--- config.mk ---
export PLATFORM = ihp-sg13g2
export DESIGN_NAME = decode_ctrl_stage
export DESIGN_NICKNAME = d
export VERILOG_FILES = /design/src/rtl/cpu_types_pkg.sv /design/src/rtl/decode_ctrl_stage_link_reservation.sv /design/src/rtl/decode_ctrl_stage.sv
export SDC_FILE = /design/constraint.sdc
export NUM_CORES = 1
export LEC_CHECK = 0
export BUFFER_PORTS_ARGS = -buffer_cell sg13g2_buf_2
export CAP_MARGIN = 40
export CORE_MARGIN = 25
export CORE_UTILIZATION = 30
export DETAILED_ROUTE_END_ITERATION = 10
export GPL_TIMING_DRIVEN = 0
export HOLD_SLACK_MARGIN = 0.15
export PLACE_DENSITY_LB_ADDON = 0.05
export SYNTH_ARGS = -nofsm -noshare
export SYNTH_HDL_FRONTEND = slang
export SYNTH_SLANG_ARGS = --single-unit
--- constraint.sdc ---
create_clock -name CLK -period 1 [get_ports CLK]
set_input_delay 0.2 -clock CLK [delete_from_list [all_inputs] [get_ports CLK]]
set_output_delay 0.2 -clock CLK [all_outputs]
set_load 0.005 [all_outputs]
--- src/rtl/cpu_types_pkg.sv ---
// Shared types for the decode/control stage: ALU operations, opcode and
// funct encodings, the registered control bundle and the halt FSM states.
package cpu_types_pkg;

    typedef enum logic [3:0] {
        ALU_ADD  = 4'd0,
        ALU_SUB  = 4'd1,
        ALU_AND  = 4'd2,
        ALU_OR   = 4'd3,
        ALU_XOR  = 4'd4,
        ALU_NOR  = 4'd5,
        ALU_SLT  = 4'd6,
        ALU_SLTU = 4'd7,
        ALU_SLL  = 4'd8,
        ALU_SRL  = 4'd9
    } aluop_t;

    typedef enum logic [5:0] {
        OP_RTYPE = 6'h00, OP_J     = 6'h02, OP_JAL   = 6'h03,
        OP_BEQ   = 6'h04, OP_BNE   = 6'h05, OP_ADDI  = 6'h08,
        OP_ADDIU = 6'h09, OP_SLTI  = 6'h0A, OP_SLTIU = 6'h0B,
        OP_ANDI  = 6'h0C, OP_ORI   = 6'h0D, OP_XORI  = 6'h0E,
        OP_LUI   = 6'h0F, OP_LW    = 6'h23, OP_SW    = 6'h2B,
        OP_LL    = 6'h30, OP_SC    = 6'h38, OP_HALT  = 6'h3F
    } opcode_t;

    typedef enum logic [5:0] {
        FN_SLL  = 6'h00, FN_SRL  = 6'h02, FN_JR   = 6'h08,
        FN_ADD  = 6'h20, FN_ADDU = 6'h21, FN_SUB  = 6'h22,
        FN_SUBU = 6'h23, FN_AND  = 6'h24, FN_OR   = 6'h25,
        FN_XOR  = 6'h26, FN_NOR  = 6'h27, FN_SLT  = 6'h2A,
        FN_SLTU = 6'h2B
    } funct_t;

    // All-zero value of this struct is the bubble bundle.
    typedef struct packed {
        logic   j;
        logic   jr;
        logic   jal;
        logic   beq;
        logic   bne;
        logic   halt;
        logic   lui;
        logic   regdst;
        logic   alusrc;
        logic   memtoreg;
        logic   regwrite;
        logic   extop;
        logic   shiftop;
        aluop_t aluop;
        logic   dren;
        logic   dwen;
        logic   datomic;
    } ctrl_bundle_t;

    typedef enum logic {
        RUN    = 1'b0,
        HALTED = 1'b1
    } halt_state_t;

endpackage

--- src/rtl/decode_ctrl_stage_link_reservation.sv ---
// LL/SC link reservation: one reserved address, cleared by SC or by a
// matching snoop on any channel. Comparison ignores the LINK_LSB low bits.
module link_reservation #(
    parameter int WORD_W    = 32,
    parameter int NUM_SNOOP = 1,
    parameter int LINK_LSB  = 2
) (
    input  logic                        clk,
    input  logic                        rst,
    input  logic [WORD_W-1:0]           mem_addr_i,
    input  logic                        ll_commit_i,
    input  logic                        sc_commit_i,
    input  logic [NUM_SNOOP-1:0]        snoop_valid_i,
    input  logic [NUM_SNOOP*WORD_W-1:0] snoop_addr_i,
    output logic                        link_valid_o,
    output logic [WORD_W-1:0]           link_addr_o,
    output logic                        sc_success_o
);

    logic              link_valid_q, link_valid_d;
    logic [WORD_W-1:0] link_addr_q, link_addr_d;
    logic              snoop_hit;
    logic              unused_snoop_bits;

    // Low snoop address bits never take part in the compare.
    assign unused_snoop_bits = ^snoop_addr_i;

    // Any valid snoop channel hitting the reserved line.
    always_comb begin
        snoop_hit = 1'b0;
        for (int k = 0; k < NUM_SNOOP; k++) begin
            if (snoop_valid_i[k] &&
                snoop_addr_i[k*WORD_W+LINK_LSB +: WORD_W-LINK_LSB] ==
                link_addr_q[WORD_W-1:LINK_LSB])
                snoop_hit = 1'b1;
        end
    end

    // SC result uses the pre-edge link, so same-cycle LL/snoop cannot affect it.
    assign sc_success_o = sc_commit_i && link_valid_q &&
                          (link_addr_q[WORD_W-1:LINK_LSB] == mem_addr_i[WORD_W-1:LINK_LSB]);

    // Next reservation: LL wins over SC and snoop invalidation.
    always_comb begin
        link_valid_d = link_valid_q;
        link_addr_d  = link_addr_q;
        if (ll_commit_i) begin
            link_valid_d = 1'b1;
            link_addr_d  = mem_addr_i;
        end else if (sc_commit_i || snoop_hit) begin
            link_valid_d = 1'b0;
        end
    end

    // Reservation register.
    always_ff @(posedge clk) begin
        if (rst) begin
            link_valid_q <= 1'b0;
            link_addr_q  <= '0;
        end else begin
            link_valid_q <= link_valid_d;
            link_addr_q  <= link_addr_d;
        end
    end

    assign link_valid_o = link_valid_q;
    assign link_addr_o  = link_addr_q;

endmodule

--- src/rtl/decode_ctrl_stage.sv ---
// Registered main decoder between IF/ID and ID/EX with stall/flush, a sticky
// halt FSM and the LL/SC link reservation. Optional macro
// DECODE_ILLEGAL_TRAP_EN adds illegal_o for unknown encodings.
// Handshake: flush_i squashes the output register on the same edge (even
// when stalled); stall_i holds it; otherwise the decoded word is loaded.
module decode_ctrl_stage
    import cpu_types_pkg::*;
#(
    parameter int WORD_W    = 32,
    parameter int NUM_SNOOP = 1,
    parameter int LINK_LSB  = 2
) (
    input  logic                        CLK,
    input  logic                        RST,
    input  logic [WORD_W-1:0]           instr_i,
    input  logic                        instr_valid_i,
    input  logic                        stall_i,
    input  logic                        flush_i,
    output logic                        valid_o,
    output logic                        j_o,
    output logic                        jr_o,
    output logic                        jal_o,
    output logic                        beq_o,
    output logic                        bne_o,
    output logic                        halt_o,
    output logic                        lui_o,
    output logic                        regdst_o,
    output logic                        alusrc_o,
    output logic                        memtoreg_o,
    output logic                        regwrite_o,
    output logic                        extop_o,
    output logic                        shiftop_o,
    output aluop_t                      aluop_o,
    output logic                        dren_o,
    output logic                        dwen_o,
    output logic                        datomic_o,
    input  logic [WORD_W-1:0]           mem_addr_i,
    input  logic                        ll_commit_i,
    input  logic                        sc_commit_i,
    input  logic [NUM_SNOOP-1:0]        snoop_valid_i,
    input  logic [NUM_SNOOP*WORD_W-1:0] snoop_addr_i,
    output logic                        link_valid_o,
    output logic [WORD_W-1:0]           link_addr_o,
    output logic                        sc_success_o,
    output logic                        dbg_halted_o
`ifdef DECODE_ILLEGAL_TRAP_EN
    ,
    output logic                        illegal_o
`endif
);

    function automatic ctrl_bundle_t decode_instr(input logic [5:0] op,
                                                  input logic [5:0] fn,
                                                  output logic known);
        ctrl_bundle_t c;
        c     = '0;
        known = 1'b1;
        case (op)
            OP_RTYPE: begin
                c.regdst   = 1'b1;
                c.regwrite = 1'b1;
                case (fn)
                    FN_SLL:          begin c.shiftop = 1'b1; c.aluop = ALU_SLL; end
                    FN_SRL:          begin c.shiftop = 1'b1; c.aluop = ALU_SRL; end
                    FN_JR:           begin c.jr = 1'b1; c.regdst = 1'b0; c.regwrite = 1'b0; end
                    FN_ADD, FN_ADDU: c.aluop = ALU_ADD;
                    FN_SUB, FN_SUBU: c.aluop = ALU_SUB;
                    FN_AND:          c.aluop = ALU_AND;
                    FN_OR:           c.aluop = ALU_OR;
                    FN_XOR:          c.aluop = ALU_XOR;
                    FN_NOR:          c.aluop = ALU_NOR;
                    FN_SLT:          c.aluop = ALU_SLT;
                    FN_SLTU:         c.aluop = ALU_SLTU;
                    default:         known = 1'b0;
                endcase
            end
            OP_J:              c.j = 1'b1;
            OP_JAL:            begin c.jal = 1'b1; c.regwrite = 1'b1; end
            OP_BEQ:            begin c.beq = 1'b1; c.extop = 1'b1; c.aluop = ALU_SUB; end
            OP_BNE:            begin c.bne = 1'b1; c.extop = 1'b1; c.aluop = ALU_SUB; end
            OP_LUI:            begin c.lui = 1'b1; c.regwrite = 1'b1; c.alusrc = 1'b1; end
            OP_ADDI, OP_ADDIU: begin c.regwrite = 1'b1; c.alusrc = 1'b1; c.extop = 1'b1; end
            OP_SLTI:           begin c.regwrite = 1'b1; c.alusrc = 1'b1; c.extop = 1'b1; c.aluop = ALU_SLT; end
            OP_SLTIU:          begin c.regwrite = 1'b1; c.alusrc = 1'b1; c.extop = 1'b1; c.aluop = ALU_SLTU; end
            OP_ANDI:           begin c.regwrite = 1'b1; c.alusrc = 1'b1; c.aluop = ALU_AND; end
            OP_ORI:            begin c.regwrite = 1'b1; c.alusrc = 1'b1; c.aluop = ALU_OR; end
            OP_XORI:           begin c.regwrite = 1'b1; c.alusrc = 1'b1; c.aluop = ALU_XOR; end
            OP_LW, OP_LL: begin
                c.dren = 1'b1; c.alusrc = 1'b1; c.extop = 1'b1;
                c.memtoreg = 1'b1; c.regwrite = 1'b1;
                c.datomic = (op == OP_LL);
            end
            OP_SW:             begin c.dwen = 1'b1; c.alusrc = 1'b1; c.extop = 1'b1; end
            OP_SC: begin
                c.dwen = 1'b1; c.alusrc = 1'b1; c.extop = 1'b1;
                c.datomic = 1'b1; c.memtoreg = 1'b1; c.regwrite = 1'b1;
            end
            OP_HALT:           c.halt = 1'b1;
            default:           known = 1'b0;
        endcase
        if (!known) c = '0;
        return c;
    endfunction

    ctrl_bundle_t bundle_q, bundle_d, dec;
    logic         valid_q, valid_d;
    logic         known;
    logic         load_valid;
    halt_state_t  state_q, state_d;
    logic         unused_instr_bits;
`ifdef DECODE_ILLEGAL_TRAP_EN
    logic         illegal_q, illegal_d;
`endif

    // Only opcode and funct steer the control bundle.
    assign unused_instr_bits = ^instr_i;

    // Next output register / FSM state with priority flush > stall > load; HALTED overrides all.
    always_comb begin
        dec        = decode_instr(instr_i[31:26], instr_i[5:0], known);
        load_valid = instr_valid_i && known;
        state_d    = state_q;
        bundle_d   = bundle_q;
        valid_d    = valid_q;
`ifdef DECODE_ILLEGAL_TRAP_EN
        illegal_d  = illegal_q;
`endif
        if (state_q == HALTED || (bundle_q.halt && valid_q && !stall_i)) begin
            state_d       = HALTED;
            bundle_d      = '0;
            bundle_d.halt = 1'b1;
            valid_d       = 1'b0;
`ifdef DECODE_ILLEGAL_TRAP_EN
            illegal_d     = 1'b0;
`endif
        end else if (flush_i) begin
            bundle_d  = '0;
            valid_d   = 1'b0;
`ifdef DECODE_ILLEGAL_TRAP_EN
            illegal_d = 1'b0;
`endif
        end else if (!stall_i) begin
            bundle_d  = load_valid ? dec : '0;
            valid_d   = load_valid;
`ifdef DECODE_ILLEGAL_TRAP_EN
            illegal_d = instr_valid_i && !known;
`endif
        end
    end

    // Output register and halt FSM state.
    always_ff @(posedge CLK) begin
        if (RST) begin
            state_q   <= RUN;
            bundle_q  <= '0;
            valid_q   <= 1'b0;
`ifdef DECODE_ILLEGAL_TRAP_EN
            illegal_q <= 1'b0;
`endif
        end else begin
            state_q   <= state_d;
            bundle_q  <= bundle_d;
            valid_q   <= valid_d;
`ifdef DECODE_ILLEGAL_TRAP_EN
            illegal_q <= illegal_d;
`endif
        end
    end

    assign valid_o      = valid_q;
    assign j_o          = bundle_q.j;
    assign jr_o         = bundle_q.jr;
    assign jal_o        = bundle_q.jal;
    assign beq_o        = bundle_q.beq;
    assign bne_o        = bundle_q.bne;
    assign halt_o       = bundle_q.halt;
    assign lui_o        = bundle_q.lui;
    assign regdst_o     = bundle_q.regdst;
    assign alusrc_o     = bundle_q.alusrc;
    assign memtoreg_o   = bundle_q.memtoreg;
    assign regwrite_o   = bundle_q.regwrite;
    assign extop_o      = bundle_q.extop;
    assign shiftop_o    = bundle_q.shiftop;
    assign aluop_o      = bundle_q.aluop;
    assign dren_o       = bundle_q.dren;
    assign dwen_o       = bundle_q.dwen;
    assign datomic_o    = bundle_q.datomic;
    assign dbg_halted_o = (state_q == HALTED);
`ifdef DECODE_ILLEGAL_TRAP_EN
    assign illegal_o    = illegal_q;
`endif

    link_reservation #(
        .WORD_W    (WORD_W),
        .NUM_SNOOP (NUM_SNOOP),
        .LINK_LSB  (LINK_LSB)
    ) u_link (
        .clk           (CLK),
        .rst           (RST),
        .mem_addr_i    (mem_addr_i),
        .ll_commit_i   (ll_commit_i),
        .sc_commit_i   (sc_commit_i),
        .snoop_valid_i (snoop_valid_i),
        .snoop_addr_i  (snoop_addr_i),
        .link_valid_o  (link_valid_o),
        .link_addr_o   (link_addr_o),
        .sc_success_o  (sc_success_o)
    );

endmodule

* Yosys cells after proc, flatten, opt, wreduce, memory -nomap -nowiden
Index checks and enable logic that the tools add are counted.
Storage, ports and cells: register bits 55, bits of input ports 104, output and inout port bits 56, logic and storage cells 108
Cells by class: equality and inequality tests 32, muxes and demuxes 31, reductions and logical operators 24
Operators by type and width (count):
- $eq A6 B6 Y1 const B | 15
- $eq A30 B30 Y1 | 2
- $eq A6 B4 Y1 const B | 9
- $mux W15 | 3
- $mux W20 | 2
- $pmux W4 S9 | 1
- $pmux W4 S7 | 1
- $reduce_or A12 Y1 | 2
- $mux W1 | 21
- $eq A6 B2 Y1 const B | 3
- $reduce_or A17 Y1 | 1
- $reduce_or A13 Y1 | 1
- $eq A6 B3 Y1 const B | 2
- $logic_not A6 Y1 | 2
- $reduce_or A10 Y1 | 1
- $reduce_or A2 Y1 | 5
- $logic_and A1 B1 Y1 | 6
- $pmux W1 S2 | 3
- $reduce_or A3 Y1 | 2
- $ne A3 B1 Y1 const B | 1
- $logic_or A1 B1 Y1 | 2
- $reduce_bool A2 Y1 | 1
- $logic_not A1 Y1 | 1

* Logic depth before layout (Yosys ltp)
Gate-level depths: netlist (run 1).
depth after elaboration 9, gate-level depth with buffers 7, depth with buffers taken out 5

* Hierarchy
Synthesis (run 1) repeated with hierarchy kept, for this count alone.
Unflattened totals: cell total of the unflattened synthesis 391, area, all modules 5989.1 sq um
By module, submodules not included:
- link_reservation | instances 1, cells each 226, area an instance 3648.8 sq um, seq. area each 1616.6 sq um
- decode_ctrl_stage | instances 1, cells each 165, area an instance 2340.3 sq um, seq. area each 1028.8 sq um

* Worst setup path after synthesis (run 1)
No wires, ideal clock.
path type input-to-reg, start point input port instr_i[30], end point register valid_q, in the netlist valid_o, library setup time 0.129 ns, arrival time 0.855 ns, data required time 0.871 ns, path slack 0.016 ns, stages 7, path buffers 2, path through buf_8 -> and2_1 -> buf_4 -> a22oi_1 -> o21ai_1 -> a221oi_1 -> a21oi_1
On the way: longest elaborated chain between the ends 4, elaborated cells on any way between the ends 21, those cells by class eq/ne: 17; mux: 1; reduce/logical: 3
RTL lines:
- start, declared | RTL line decode_ctrl_stage.sv:15 | input logic [WORD_W-1:0] instr_i,
- $eq A6 B6 Y1 (tied with other cells) | RTL line decode_ctrl_stage.sv:58 | case (op)
- $reduce_or A17 Y1 (no source line)
- $pmux W1 S2 (*) | RTL line decode_ctrl_stage.sv:58
- $logic_and A1 B1 Y1 (*) | RTL line decode_ctrl_stage.sv:121 | load_valid = instr_valid_i && known;
- end signal, assigned | RTL line decode_ctrl_stage.sv:163 | valid_q <= valid_d;
- end, declared | RTL line decode_ctrl_stage.sv:106 | logic valid_q, valid_d;
Every way passes the cells marked *; elsewhere a longest branch is shown, timed or not. A chain may end at the register's enable or synchronous reset.

* Worst setup path in the final report (run 1)
start point register u_link.link_addr_q[13], in the netlist u_link.link_addr_o[13], end point output port sc_success_o
On the way: longest elaborated chain between the ends 2
RTL lines:
- start, declared | RTL line decode_ctrl_stage_link_reservation.sv:21 | logic [WORD_W-1:0] link_addr_q, link_addr_d;
- start signal, assigned | RTL line decode_ctrl_stage_link_reservation.sv:62 | link_addr_q <= link_addr_d;
- $eq A30 B30 Y1 | RTL line decode_ctrl_stage_link_reservation.sv:41 | (link_addr_q[WORD_W-1:LINK_LSB] == mem_addr_i[WORD_W-1:LINK_LSB]);
- $logic_and A1 B1 Y1 | RTL line decode_ctrl_stage_link_reservation.sv:40 | assign sc_success_o = sc_commit_i && link_valid_q &&
- end, declared | RTL line decode_ctrl_stage.sv:44 | output logic sc_success_o,
Every way passes these cells.

==> results.py, run 1 <==
metrics = {
    "run_status": {
        "status": "finished with violations",
        "violations": "setup timing",
    },
    "timing": {
        "hold_ws_ps": 195,
        "maxSlewViolCount": 0,
        "finalWorstSetupSlack_ps": -418,
        "setup_viol": 2,
        "drv_fanout": 0,
        "grt_setup_unrepaired": "true",
        "max_clock_freq_ghz": 0.705,
        "hold_viol": 0,
        "worst_clock_skew_ps": 2.72,
        "tightest_slew_ps": 248,
        "min_period_ps": 1420,
        "slew_headroom_pct": 90.1,
        "finalCritPeriodShare_pct": 142,
    },
    "global_routing": {
        "grt_max_degree": 9,
        "overflow": 0,
        "track_usage_pct": 6.83,
        "grt_pass1_wl_um": 26800,
        "first_global_vias": 3564,
        "antenna_found_initial": 0,
    },
    "yosys": {
        "synthMuxAreaShare_pct": 0.599,
        "synth_top_area_share_pct": 43.7,
        "synth_compound_area_share_pct": 12.5,
        "synth_top_area_cell": "dfrbpq_1",
        "synth_ff_type": "dfrbpq_1",
        "ys_top_cells_by_area": "dfrbpq_1 44%, xnor2_1 8.4%, xor2_1 6.2%",
        "ys_seq_area_share_pct": 43.7,
        "synthSimpleGateAreaFrac_pct": 24.0,
        "yosys.area_share.xor_xnor_pct": 14.6,
        "yosysWarnings": 1,
        "syn_inst": 390,
        "synth_cell_type_count": 31,
        "synth_comb_area_leader": "simple AND/OR/NAND/NOR gates",
        "ys_seq_elements": 54,
        "syn_area_mm2": 0.00605,
        "avgSynthCellArea_um2": 15.5,
    },
    "routing": {
        "wl_metal4_um": 622,
        "drt-initial-drc-count": 155,
        "drtPass1Iterations": 4,
        "wl_metal2_um": 10300,
        "postRouteAntennaNets": 0,
        "drt_wl_total_um": 18800,
        "drcViolationCount": 0,
        "num_vias": 3347,
        "wl_per_cell_um": 30.4,
        "viasPerCell": 5.40,
        "top_layer": "Metal4",
        "wl_metal3_um": 7940,
    },
    "placement": {
        "post-place-ws_ps": -444,
        "place.gp.congestion": 0.536,
        "hpwl_um": 15700,
        "port_buffers": 133,
    },
    "worst_setup_path": {
        "crit_path_end_kind": "output pin",
        "rrSetupSlack_ps": -160,
        "path_class": "register to output pin",
        "startpoint_type": "register",
        "crit_required_ps": 800,
        "arrival_ps": 1220,
        "path_max_fanout": 4,
        "reg2regPathDepth": 5,
        "rr_endpoint": "u_link.link_valid_o",
        "timing.rr.start": "u_link.link_addr_o[15]",
    },
    "power": {
        "irDropWorstVdd_mv": 10.9,
        "power_leakage_nw": 748,
        "p_per_area_mw_per_mm2": 595,
        "finalPower_mw": 5.00,
    },
    "floorplanning": {
        "nWellTaps": 0,
        "fp.dieW_um": 192,
        "die_area_mm2": 0.0369,
        "die_y_um": 192,
        "core_mm2": 0.0198,
        "io_pins": 160,
        "initial_utilization_pct": 30.6,
        "rows": 37,
    },
    "final_layout": {
        "num_antenna_cells": 0,
        "syn_to_final_growth_pct": 38.9,
        "drive_gt1_share_pct": 30.5,
        "nNetsFinal": 724,
        "fillers": 1289,
    },
    "clock_tree": {
        "clock_latency_ps": 180,
        "cts_tree": "built",
        "cts_made_buffers": 9,
        "cts.sinks": 54,
        "clkTransAtPathRegs_ps": 30,
        "cts_buffer_depth": 2,
        "clockRootBuffer": "buf_8",
        "cts_max_level": 3,
        "ctsHoldBuffers": 0,
    },
    "worst_hold_path": {
        "holdPathEnd": "u_link.link_addr_o[0]",
        "min_from": "mem_addr_i[0]",
        "hold_path_depth": 3,
        "hp-class": "input pin to register",
    },
    "job": {
        "max-cap-violations": 0,
    },
}
-- synthesized netlist by cell type (3+ instances only) --
library cell / number
xnor2_1: 35
nand2_1: 47
a21o_1: 3
dfrbpq_1: 54
buf_1: 15
nor4_1: 11
nor3_1: 5
nor2_1: 26
a22oi_1: 16
nand2b_1: 35
nand3_1: 10
o21ai_1: 16
inv_1: 5
nand4_1: 11
nor2b_1: 8
buf_2: 3
a21oi_1: 41
and2_1: 7
xor2_1: 26
-- layout make-up --
cell class	count	area, µm²	area share (%)
clock buffer	9	212	2.52
clock inverter	2	10.9	0.129
multi-input combinational	308	3230	38.4
inverter	5	27.2	0.324
sequential	54	2660	31.6
timing repair buffer	167	1600	19.0
buffer	21	281	3.34
tie	54	392	4.66
-- layer usage --
layer | vias to the layer above | global-route usage [%]
Metal5 | - | 0
Metal4 | 0 | 0
Metal3 | 80 | 10.3
Metal2 | 1489 | 17.9
Metal1 | 1778 | -
-- power breakdown --
group          internal, mW  total, mW  switching, mW
Sequential             3.01       3.07         0.0577
Combinational         0.356      0.696          0.340
Clock                 0.670       1.24          0.566
Total                  4.04       5.00          0.964
-- logic make-up (layout without fill, tap and decap cells) --
group	count (synthesis)	in the layout
buf+inv	27	204
flops	54	54
simple gates	167	167
mux	2	2
compound gates	78	78
xor+xnor	61	61
other cells	1	54
-- timing repair --
item	4_1_cts	5_1_grt
pin swaps	11	14
setup buffers	7	7
gates resized for setup	20	34
cloned	0	0
endpoints found under the hold margin	0	0
endpoints found under the setup margin	19	37
-- placed cells by master (no fill, tap or decap), types with 2 or more instances in the layout --
| cell type | synthesis | final |
|---|---|---|
| buf_8 | 2 | 16 |
| o21ai_1 | 16 | 16 |
| inv_1 | 5 | 7 |
| a21o_1 | 3 | 3 |
| nor4_1 | 11 | 6 |
| dfrbpq_2 | 0 | 8 |
| nand2b_1 | 35 | 35 |
| buf_4 | 1 | 4 |
| nand2_2 | 0 | 2 |
| a221oi_1 | 2 | 2 |
| or3_1 | 2 | 2 |
| and2_1 | 7 | 7 |
| nor2_1 | 26 | 23 |
| a22oi_1 | 16 | 16 |
| buf_1 | 15 | 33 |
| nor2b_1 | 8 | 8 |
| nand2_1 | 47 | 45 |
| buf_16 | 1 | 3 |
| dfrbpq_1 | 54 | 46 |
| nor2_2 | 0 | 3 |
| a21oi_1 | 41 | 38 |
| xor2_1 | 26 | 26 |
| a21oi_2 | 0 | 3 |
| tiehi | 1 | 54 |
| nor4_2 | 1 | 6 |
| nor3_1 | 5 | 4 |
| nand3_1 | 10 | 10 |
| mux2_1 | 2 | 2 |
| nand4_1 | 11 | 11 |
| buf_2 | 3 | 141 |
| xnor2_1 | 35 | 35 |
-- metrics by stage --
step	area, µm²	util [%]	TNS, ps	instances
after detailed placement	7790	39.3	-10510	596
after floorplan	6440	-	0	443
after global placement	7650	38.6	-4140	576
after CTS	8140	41.1	-685	614
after global routing	8410	42.5	-854	620
final	8410	42.5	-583	620
-- state kept, by name, indices dropped and copies added (netlist names) --
signal,cells
u_link.link_addr_o,32
aluop_o,3
alusrc_o,1
beq_o,1
bne_o,1
datomic_o,1
dbg_halted_o,1
dren_o,1
dwen_o,1
extop_o,1
halt_o,1
j_o,1
jal_o,1
jr_o,1
lui_o,1
memtoreg_o,1
regdst_o,1
regwrite_o,1
shiftop_o,1
u_link.link_valid_o,1
valid_o,1
-- critical path: stages (launching register included) --
cell and delay (ps):
dfrbpq_2 210, xnor2_1 100, nand4_1 220, nor4_2 150, nand3_1 140, nor4_2 110
buf_2 110
-- worst max-delay path by stage --
stage,start,end
floorplan,instr_i[30],valid_o
global placement,mem_addr_i[9],sc_success_o
detailed placement,RST,aluop_o[1]
CTS,u_link.link_addr_o[8],sc_success_o
global route,u_link.link_addr_o[8],sc_success_o
finish,u_link.link_addr_o[13],sc_success_o
Power figures use the tool's default switching activity.
==> inputs of run 2 (changes only) <==
Settings changed: REMOVE_ABC_BUFFERS set to 1.
==> results.py, run 2 (synthesized netlist as in run 1, its figures left out) <==
metrics = {
    "run_status": {
        "violations": "setup timing",
        "status": "finished with violations",
    },
    "routing": {
        "wl_metal2_um": 9550,
        "drtPass1Iterations": 4,
        "drt-initial-drc-count": 124,
        "wl_metal3_um": 7500,
        "drt_wl_total_um": 17300,
        "postRouteAntennaNets": 0,
        "wl_metal4_um": 289,
        "drcViolationCount": 0,
        "wl_per_cell_um": 28.0,
        "num_vias": 3313,
        "viasPerCell": 5.34,
    },
    "timing": {
        "finalWorstSetupSlack_ps": -393,
        "setup_viol": 2,
        "finalCritPeriodShare_pct": 139,
        "max_clock_freq_ghz": 0.718,
        "min_period_ps": 1390,
        "tightest_slew_ps": 261,
        "worst_clock_skew_ps": 2.66,
        "grt_setup_unrepaired": "true",
        "drv_fanout": 0,
        "hold_viol": 0,
        "slew_headroom_pct": 89.6,
        "maxSlewViolCount": 0,
        "hold_ws_ps": 193,
    },
    "clock_tree": {
        "clkTransAtPathRegs_ps": 30,
        "ctsHoldBuffers": 0,
        "cts_max_level": 3,
        "cts_buffer_depth": 2,
        "cts.sinks": 54,
        "clockRootBuffer": "buf_8",
        "clock_latency_ps": 180,
        "cts_made_buffers": 9,
        "cts_tree": "built",
    },
    "worst_setup_path": {
        "crit_buf_inv": 1,
        "arrival_ps": 1190,
        "critical_path.cell_chain": "xnor2_1 > nand4_1 > nor4_2 > nand3_1 > nor4_2 > buf_2",
        "max_stage_delay_ps": 210,
        "path_class": "register to output pin",
        "crit_top_cell": "nor4_2",
        "startpoint_type": "register",
        "path_max_fanout": 4,
        "critPathTopFamily": "simple AND/OR/NAND/NOR gates",
        "crit_path_end_kind": "output pin",
        "crit_required_ps": 800,
        "slowest_stage": "dfrbpq_2",
    },
    "floorplanning": {
        "fp.dieW_um": 192,
        "die_y_um": 192,
        "io_pins": 160,
        "core_mm2": 0.0198,
        "die_area_mm2": 0.0369,
        "nWellTaps": 0,
        "rows": 37,
        "initial_utilization_pct": 30.6,
    },
    "power": {
        "power_leakage_nw": 753,
        "p_per_area_mw_per_mm2": 594,
        "irDropWorstVdd_mv": 6.82,
    },
    "final_layout": {
        "syn_to_final_growth_pct": 38.2,
        "nNetsFinal": 724,
        "post-route-util_pct": 42.2,
        "num_antenna_cells": 0,
        "layout_commonest_cell": "buf_2",
        "fillers": 1277,
        "final_area_mm2": 0.00837,
        "drive_gt1_share_pct": 30.2,
        "layout_common_cells": "141 x buf_2, 54 x tiehi, 48 x dfrbpq_1, 45 x nand2_1, 40 x a21oi_1",
        "largest_register_ff_count": 32,
    },
    "placement": {
        "hpwl_um": 14400,
        "port_buffers": 137,
        "post-place-ws_ps": -642,
        "place.gp.congestion": 0.568,
        "placed_area_mm2": 0.00766,
    },
    "global_routing": {
        "first_global_vias": 3396,
        "track_usage_pct": 6.23,
        "overflow": 0,
        "antenna_found_initial": 0,
        "grt_max_degree": 9,
        "grt_pass1_wl_um": 24900,
    },
    "worst_hold_path": {
        "hp-class": "input pin to register",
    },
    "job": {
        "max-cap-violations": 0,
    },
}
[run 2: changes by cell type in the layout (fill, tap and decap cells not counted)]
cell / before / now
dfrbpq_1: 46 / 48
nor2_1: 23 / 22
nor2_2: 3 / 4
a21oi_1: 38 / 40
and2_1: 7 / 5
dfrbpq_2: 8 / 6
buf_1: 33 / 34
buf_8: 16 / 13
buf_4: 4 / 6
a21oi_2: 3 / 1
and2_2: 0 / 2
[run 2: per-stage QoR]
stage | power (mW) | setup TNS, ps | instances
global placement | 3.66 | -10040 | 558
floorplan | 3.34 | 0 | 421
CTS | 4.98 | -645 | 609
detailed placement | 3.69 | -11150 | 589
finish | 4.97 | -592 | 620
global route | 5.16 | -879 | 620
[run 2: cell type report]
| type | count | area, µm² | share of cell area [%] |
|---|---|---|---|
| Inverter | 5 | 27.2 | 0.325 |
| Sequential cell | 54 | 2660 | 31.8 |
| Multi-Input combinational cell | 308 | 3220 | 38.5 |
| Clock buffer | 9 | 212 | 2.54 |
| Timing Repair Buffer | 188 | 1840 | 22.0 |
| Clock inverter | 2 | 10.9 | 0.130 |
| Tie cell | 54 | 392 | 4.68 |
[run 2: what timing repair did]
item	CTS	global route
endpoints found under the hold margin	0	0
endpoints found under the setup margin	22	14
setup buffers	12	13
gates cloned	0	0
resized for setup	33	24
pin swaps	16	22
[run 2: per-layer routing]
metal	global-route usage [%]	share of wire, %	vias to the layer above
Metal5	0	0	-
Metal4	0	1.7	0
Metal3	9.52	43	54
Metal2	16.2	55	1477
Metal1	-	-	1782
[run 2: final timing paths]
check | from | endpoint | slack (ps) | cells past startpoint
min reg2reg | regwrite_o | regwrite_o | 290 | 2
max | u_link.link_addr_o[5] | sc_success_o | -390 | 6
max reg2reg | u_link.link_addr_o[8] | u_link.link_valid_o | -200 | 7
min | stall_i | jr_o | 190 | 3
[run 2: worst register-to-register path: stages (launching register included)]
cell,delay [ps]
dfrbpq_2,190
buf_1,80
buf_8,80
xnor2_1,100
nand4_1,170
nor4_2,190
nand4_1,140
a21o_1,140
[run 2: where the power goes]
group / switching (mW) / internal [mW]
clock: 0.560 / 0.670
combinational: 0.327 / 0.351
sequential: 0.0518 / 3.01
total: 0.939 / 4.03
==> inputs of run 3 (changes only) <==
Settings changed: CORE_ASPECT_RATIO set to 0.75, REMOVE_ABC_BUFFERS 1 to unset, SYNTH_HIERARCHICAL set to 1.
==> results.py, run 3 <==
metrics = {
    "run_status": {
        "status": "finished with violations",
        "violations": "setup timing",
    },
    "global_routing": {
        "grt_pass1_wl_um": 27100,
        "track_usage_pct": 6.87,
        "antenna_found_initial": 0,
        "grt_max_degree": 9,
        "first_global_vias": 3728,
        "overflow": 0,
    },
    "routing": {
        "postRouteAntennaNets": 0,
        "drcViolationCount": 0,
        "drt-initial-drc-count": 184,
        "drtPass1Iterations": 4,
        "num_vias": 3393,
        "wl_per_cell_um": 30.2,
        "viasPerCell": 5.39,
        "drt_wl_total_um": 19000,
    },
    "placement": {
        "post-place-ws_ps": -1070,
        "place.gp.congestion": 0.541,
        "hpwl_um": 15900,
        "placed_area_mm2": 0.00774,
        "port_buffers": 133,
    },
    "final_layout": {
        "multi_input_area_mm2": 0.00321,
        "layout_commonest_cell": "buf_2",
        "final_area_mm2": 0.00854,
        "seqCellArea_mm2": 0.00266,
        "nNetsFinal": 734,
        "syn_to_final_growth_pct": 42.5,
        "post-route-util_pct": 44.9,
        "drive_gt1_share_pct": 29.5,
        "layout_common_cells": "141 x buf_2, 62 x nand2_1, 54 x tiehi, 46 x dfrbpq_1, 41 x buf_1",
        "num_antenna_cells": 0,
        "fillers": 1216,
        "largest_register_ff_count": 32,
    },
    "yosys": {
        "ys_top_cells_by_area": "dfrbpq_1 44%, xnor2_1 8.5%, nand2_1 7.8%",
        "yosysWarnings": 4,
        "synthTopCellsByCount": "64 x nand2_1, 54 x dfrbpq_1, 40 x a21oi_1",
        "syn_area_mm2": 0.00599,
        "yosysMostFrequentCell": "nand2_1",
        "synth_top_area_share_pct": 44.2,
        "ys_seq_area_share_pct": 44.2,
        "synth_cell_type_count": 29,
        "synth_ff_type": "dfrbpq_1",
        "ys_seq_elements": 54,
        "syn_inst": 391,
        "avgSynthCellArea_um2": 15.3,
        "synth_top_area_cell": "dfrbpq_1",
    },
    "worst_setup_path": {
        "rr_endpoint": "u_link/link_valid_o",
        "path_max_fanout": 3,
        "critPathTopFamily": "simple AND/OR/NAND/NOR gates",
        "crit_buf_inv": 1,
        "crit_path_end_kind": "output pin",
        "reg2regPathDepth": 6,
        "max_stage_delay_ps": 190,
        "critical_path.cell_chain": "xnor2_1 > nand3_1 > nor4_1 > nand3_1 > nor4_2 > buf_2",
        "startpoint_type": "register",
        "timing.rr.start": "u_link/link_addr_o[22]",
        "rrSetupSlack_ps": -140,
        "crit_required_ps": 800,
        "crit_top_cell": "nand3_1",
        "arrival_ps": 1190,
        "path_class": "register to output pin",
        "slowest_stage": "dfrbpq_2",
    },
    "power": {
        "p_per_area_mw_per_mm2": 583,
        "cellInternalPower_mw": 4.04,
        "switching_share_pct": 19.0,
        "power_leakage_nw": 692,
        "p_comb_share_pct": 14.0,
        "pwr-share-seq_pct": 61.5,
        "p_switching_mw": 0.944,
        "pwr-share-clk_pct": 24.4,
        "finalPower_mw": 4.98,
        "irDropWorstVdd_mv": 4.66,
    },
    "floorplanning": {
        "core_mm2": 0.0190,
        "fp.dieW_um": 213,
        "die_y_um": 172,
        "io_pins": 160,
        "nWellTaps": 0,
        "rows": 31,
        "die_area_mm2": 0.0367,
        "initial_utilization_pct": 31.5,
    },
    "timing": {
        "finalCritPeriodShare_pct": 139,
        "slew_headroom_pct": 86.2,
        "worst_clock_skew_ps": 2.81,
        "tightest_slew_ps": 346,
        "drv_fanout": 0,
        "min_period_ps": 1390,
        "maxSlewViolCount": 0,
        "max_clock_freq_ghz": 0.718,
        "finalWorstSetupSlack_ps": -392,
        "grt_setup_unrepaired": "true",
        "setup_viol": 19,
        "hold_viol": 0,
    },
    "job": {
        "max-cap-violations": 0,
    },
    "clock_tree": {
        "cts.sinks": 54,
        "clock_latency_ps": 180,
        "ctsHoldBuffers": 0,
        "cts_max_level": 3,
        "clkTransAtPathRegs_ps": 30,
        "cts_tree": "built",
        "clockRootBuffer": "buf_8",
        "cts_buffer_depth": 2,
        "cts_made_buffers": 9,
    },
    "worst_hold_path": {
        "holdPathEnd": "dbg_halted_o",
        "min_from": "RST",
        "hold_path_depth": 2,
        "hp-class": "input pin to register",
    },
}
==> run 3: cell type report <==
| cell class | count | share of cell area [%] |
|---|---|---|
| tie | 54 | 4.59 |
| inverter | 8 | 0.510 |
| clock buffer | 9 | 2.49 |
| multi-input combinational | 308 | 37.6 |
| timing repair buffer | 176 | 20.6 |
| sequential | 54 | 31.2 |
| clock inverter | 2 | 0.128 |
| buffer | 19 | 2.89 |
==> run 3: power groups by stage <==
stage	registers, mW	logic (mW)	clock network, mW
after detailed placement	3.09	0.623	0
after CTS	3.07	0.665	1.26
after global placement	3.09	0.602	0
after global routing	3.07	0.773	1.35
after floorplan	3.08	0.311	0
final	3.07	0.698	1.22
==> run 3: repair_timing <==
action | in CTS | in global routing
setup buffers | 9 | 17
pin swaps | 19 | 19
setup endpoints to repair | 20 | 30
resized for setup | 42 | 17
==> run 3: worst max path at each step <==
stage | startpoint | slack (ps) | cells after the start | endpoint
after floorplan | instr_i[31] | -320 | 8 | shiftop_o
after detailed placement | instr_i[30] | -1070 | 10 | extop_o
final | u_link/link_addr_o[22] | -390 | 6 | sc_success_o
after global placement | instr_i[30] | -780 | 8 | datomic_o
after global routing | u_link/link_addr_o[22] | -500 | 6 | sc_success_o
after CTS | u_link/link_addr_o[21] | -410 | 6 | sc_success_o
==> run 3: through the flow <==
step                hold slack (ps)  TNS, ps  std cells
finish                          188    -4900        630
global route                    178    -6310        630
CTS                             172    -4740        615
detailed placement              278   -18100        595
global placement                274   -12130        576
floorplan                       256    -4210        443
==> run 3: layer usage <==
layer / wire [µm] / track usage [%] / vias up
Metal5: 0 / 0 / -
Metal4: 199 / 0 / 0
Metal3: 9960 / 13.2 / 39
Metal2: 8880 / 14.4 / 1556
Metal1: - / - / 1798
==> run 3: kinds of logic after synthesis <==
kind of cell           count (synthesis)  share of synthesized area [%]
AO/OA/AOI/OAI                         74                           11.9
XOR/XNOR                              61                           14.8
buffers and inverters                 27                           3.57
flip-flops                            54                           44.2
multiplexers                           1                          0.303
other                                  2                          0.242
AND/OR/NAND/NOR                      172                           25.1
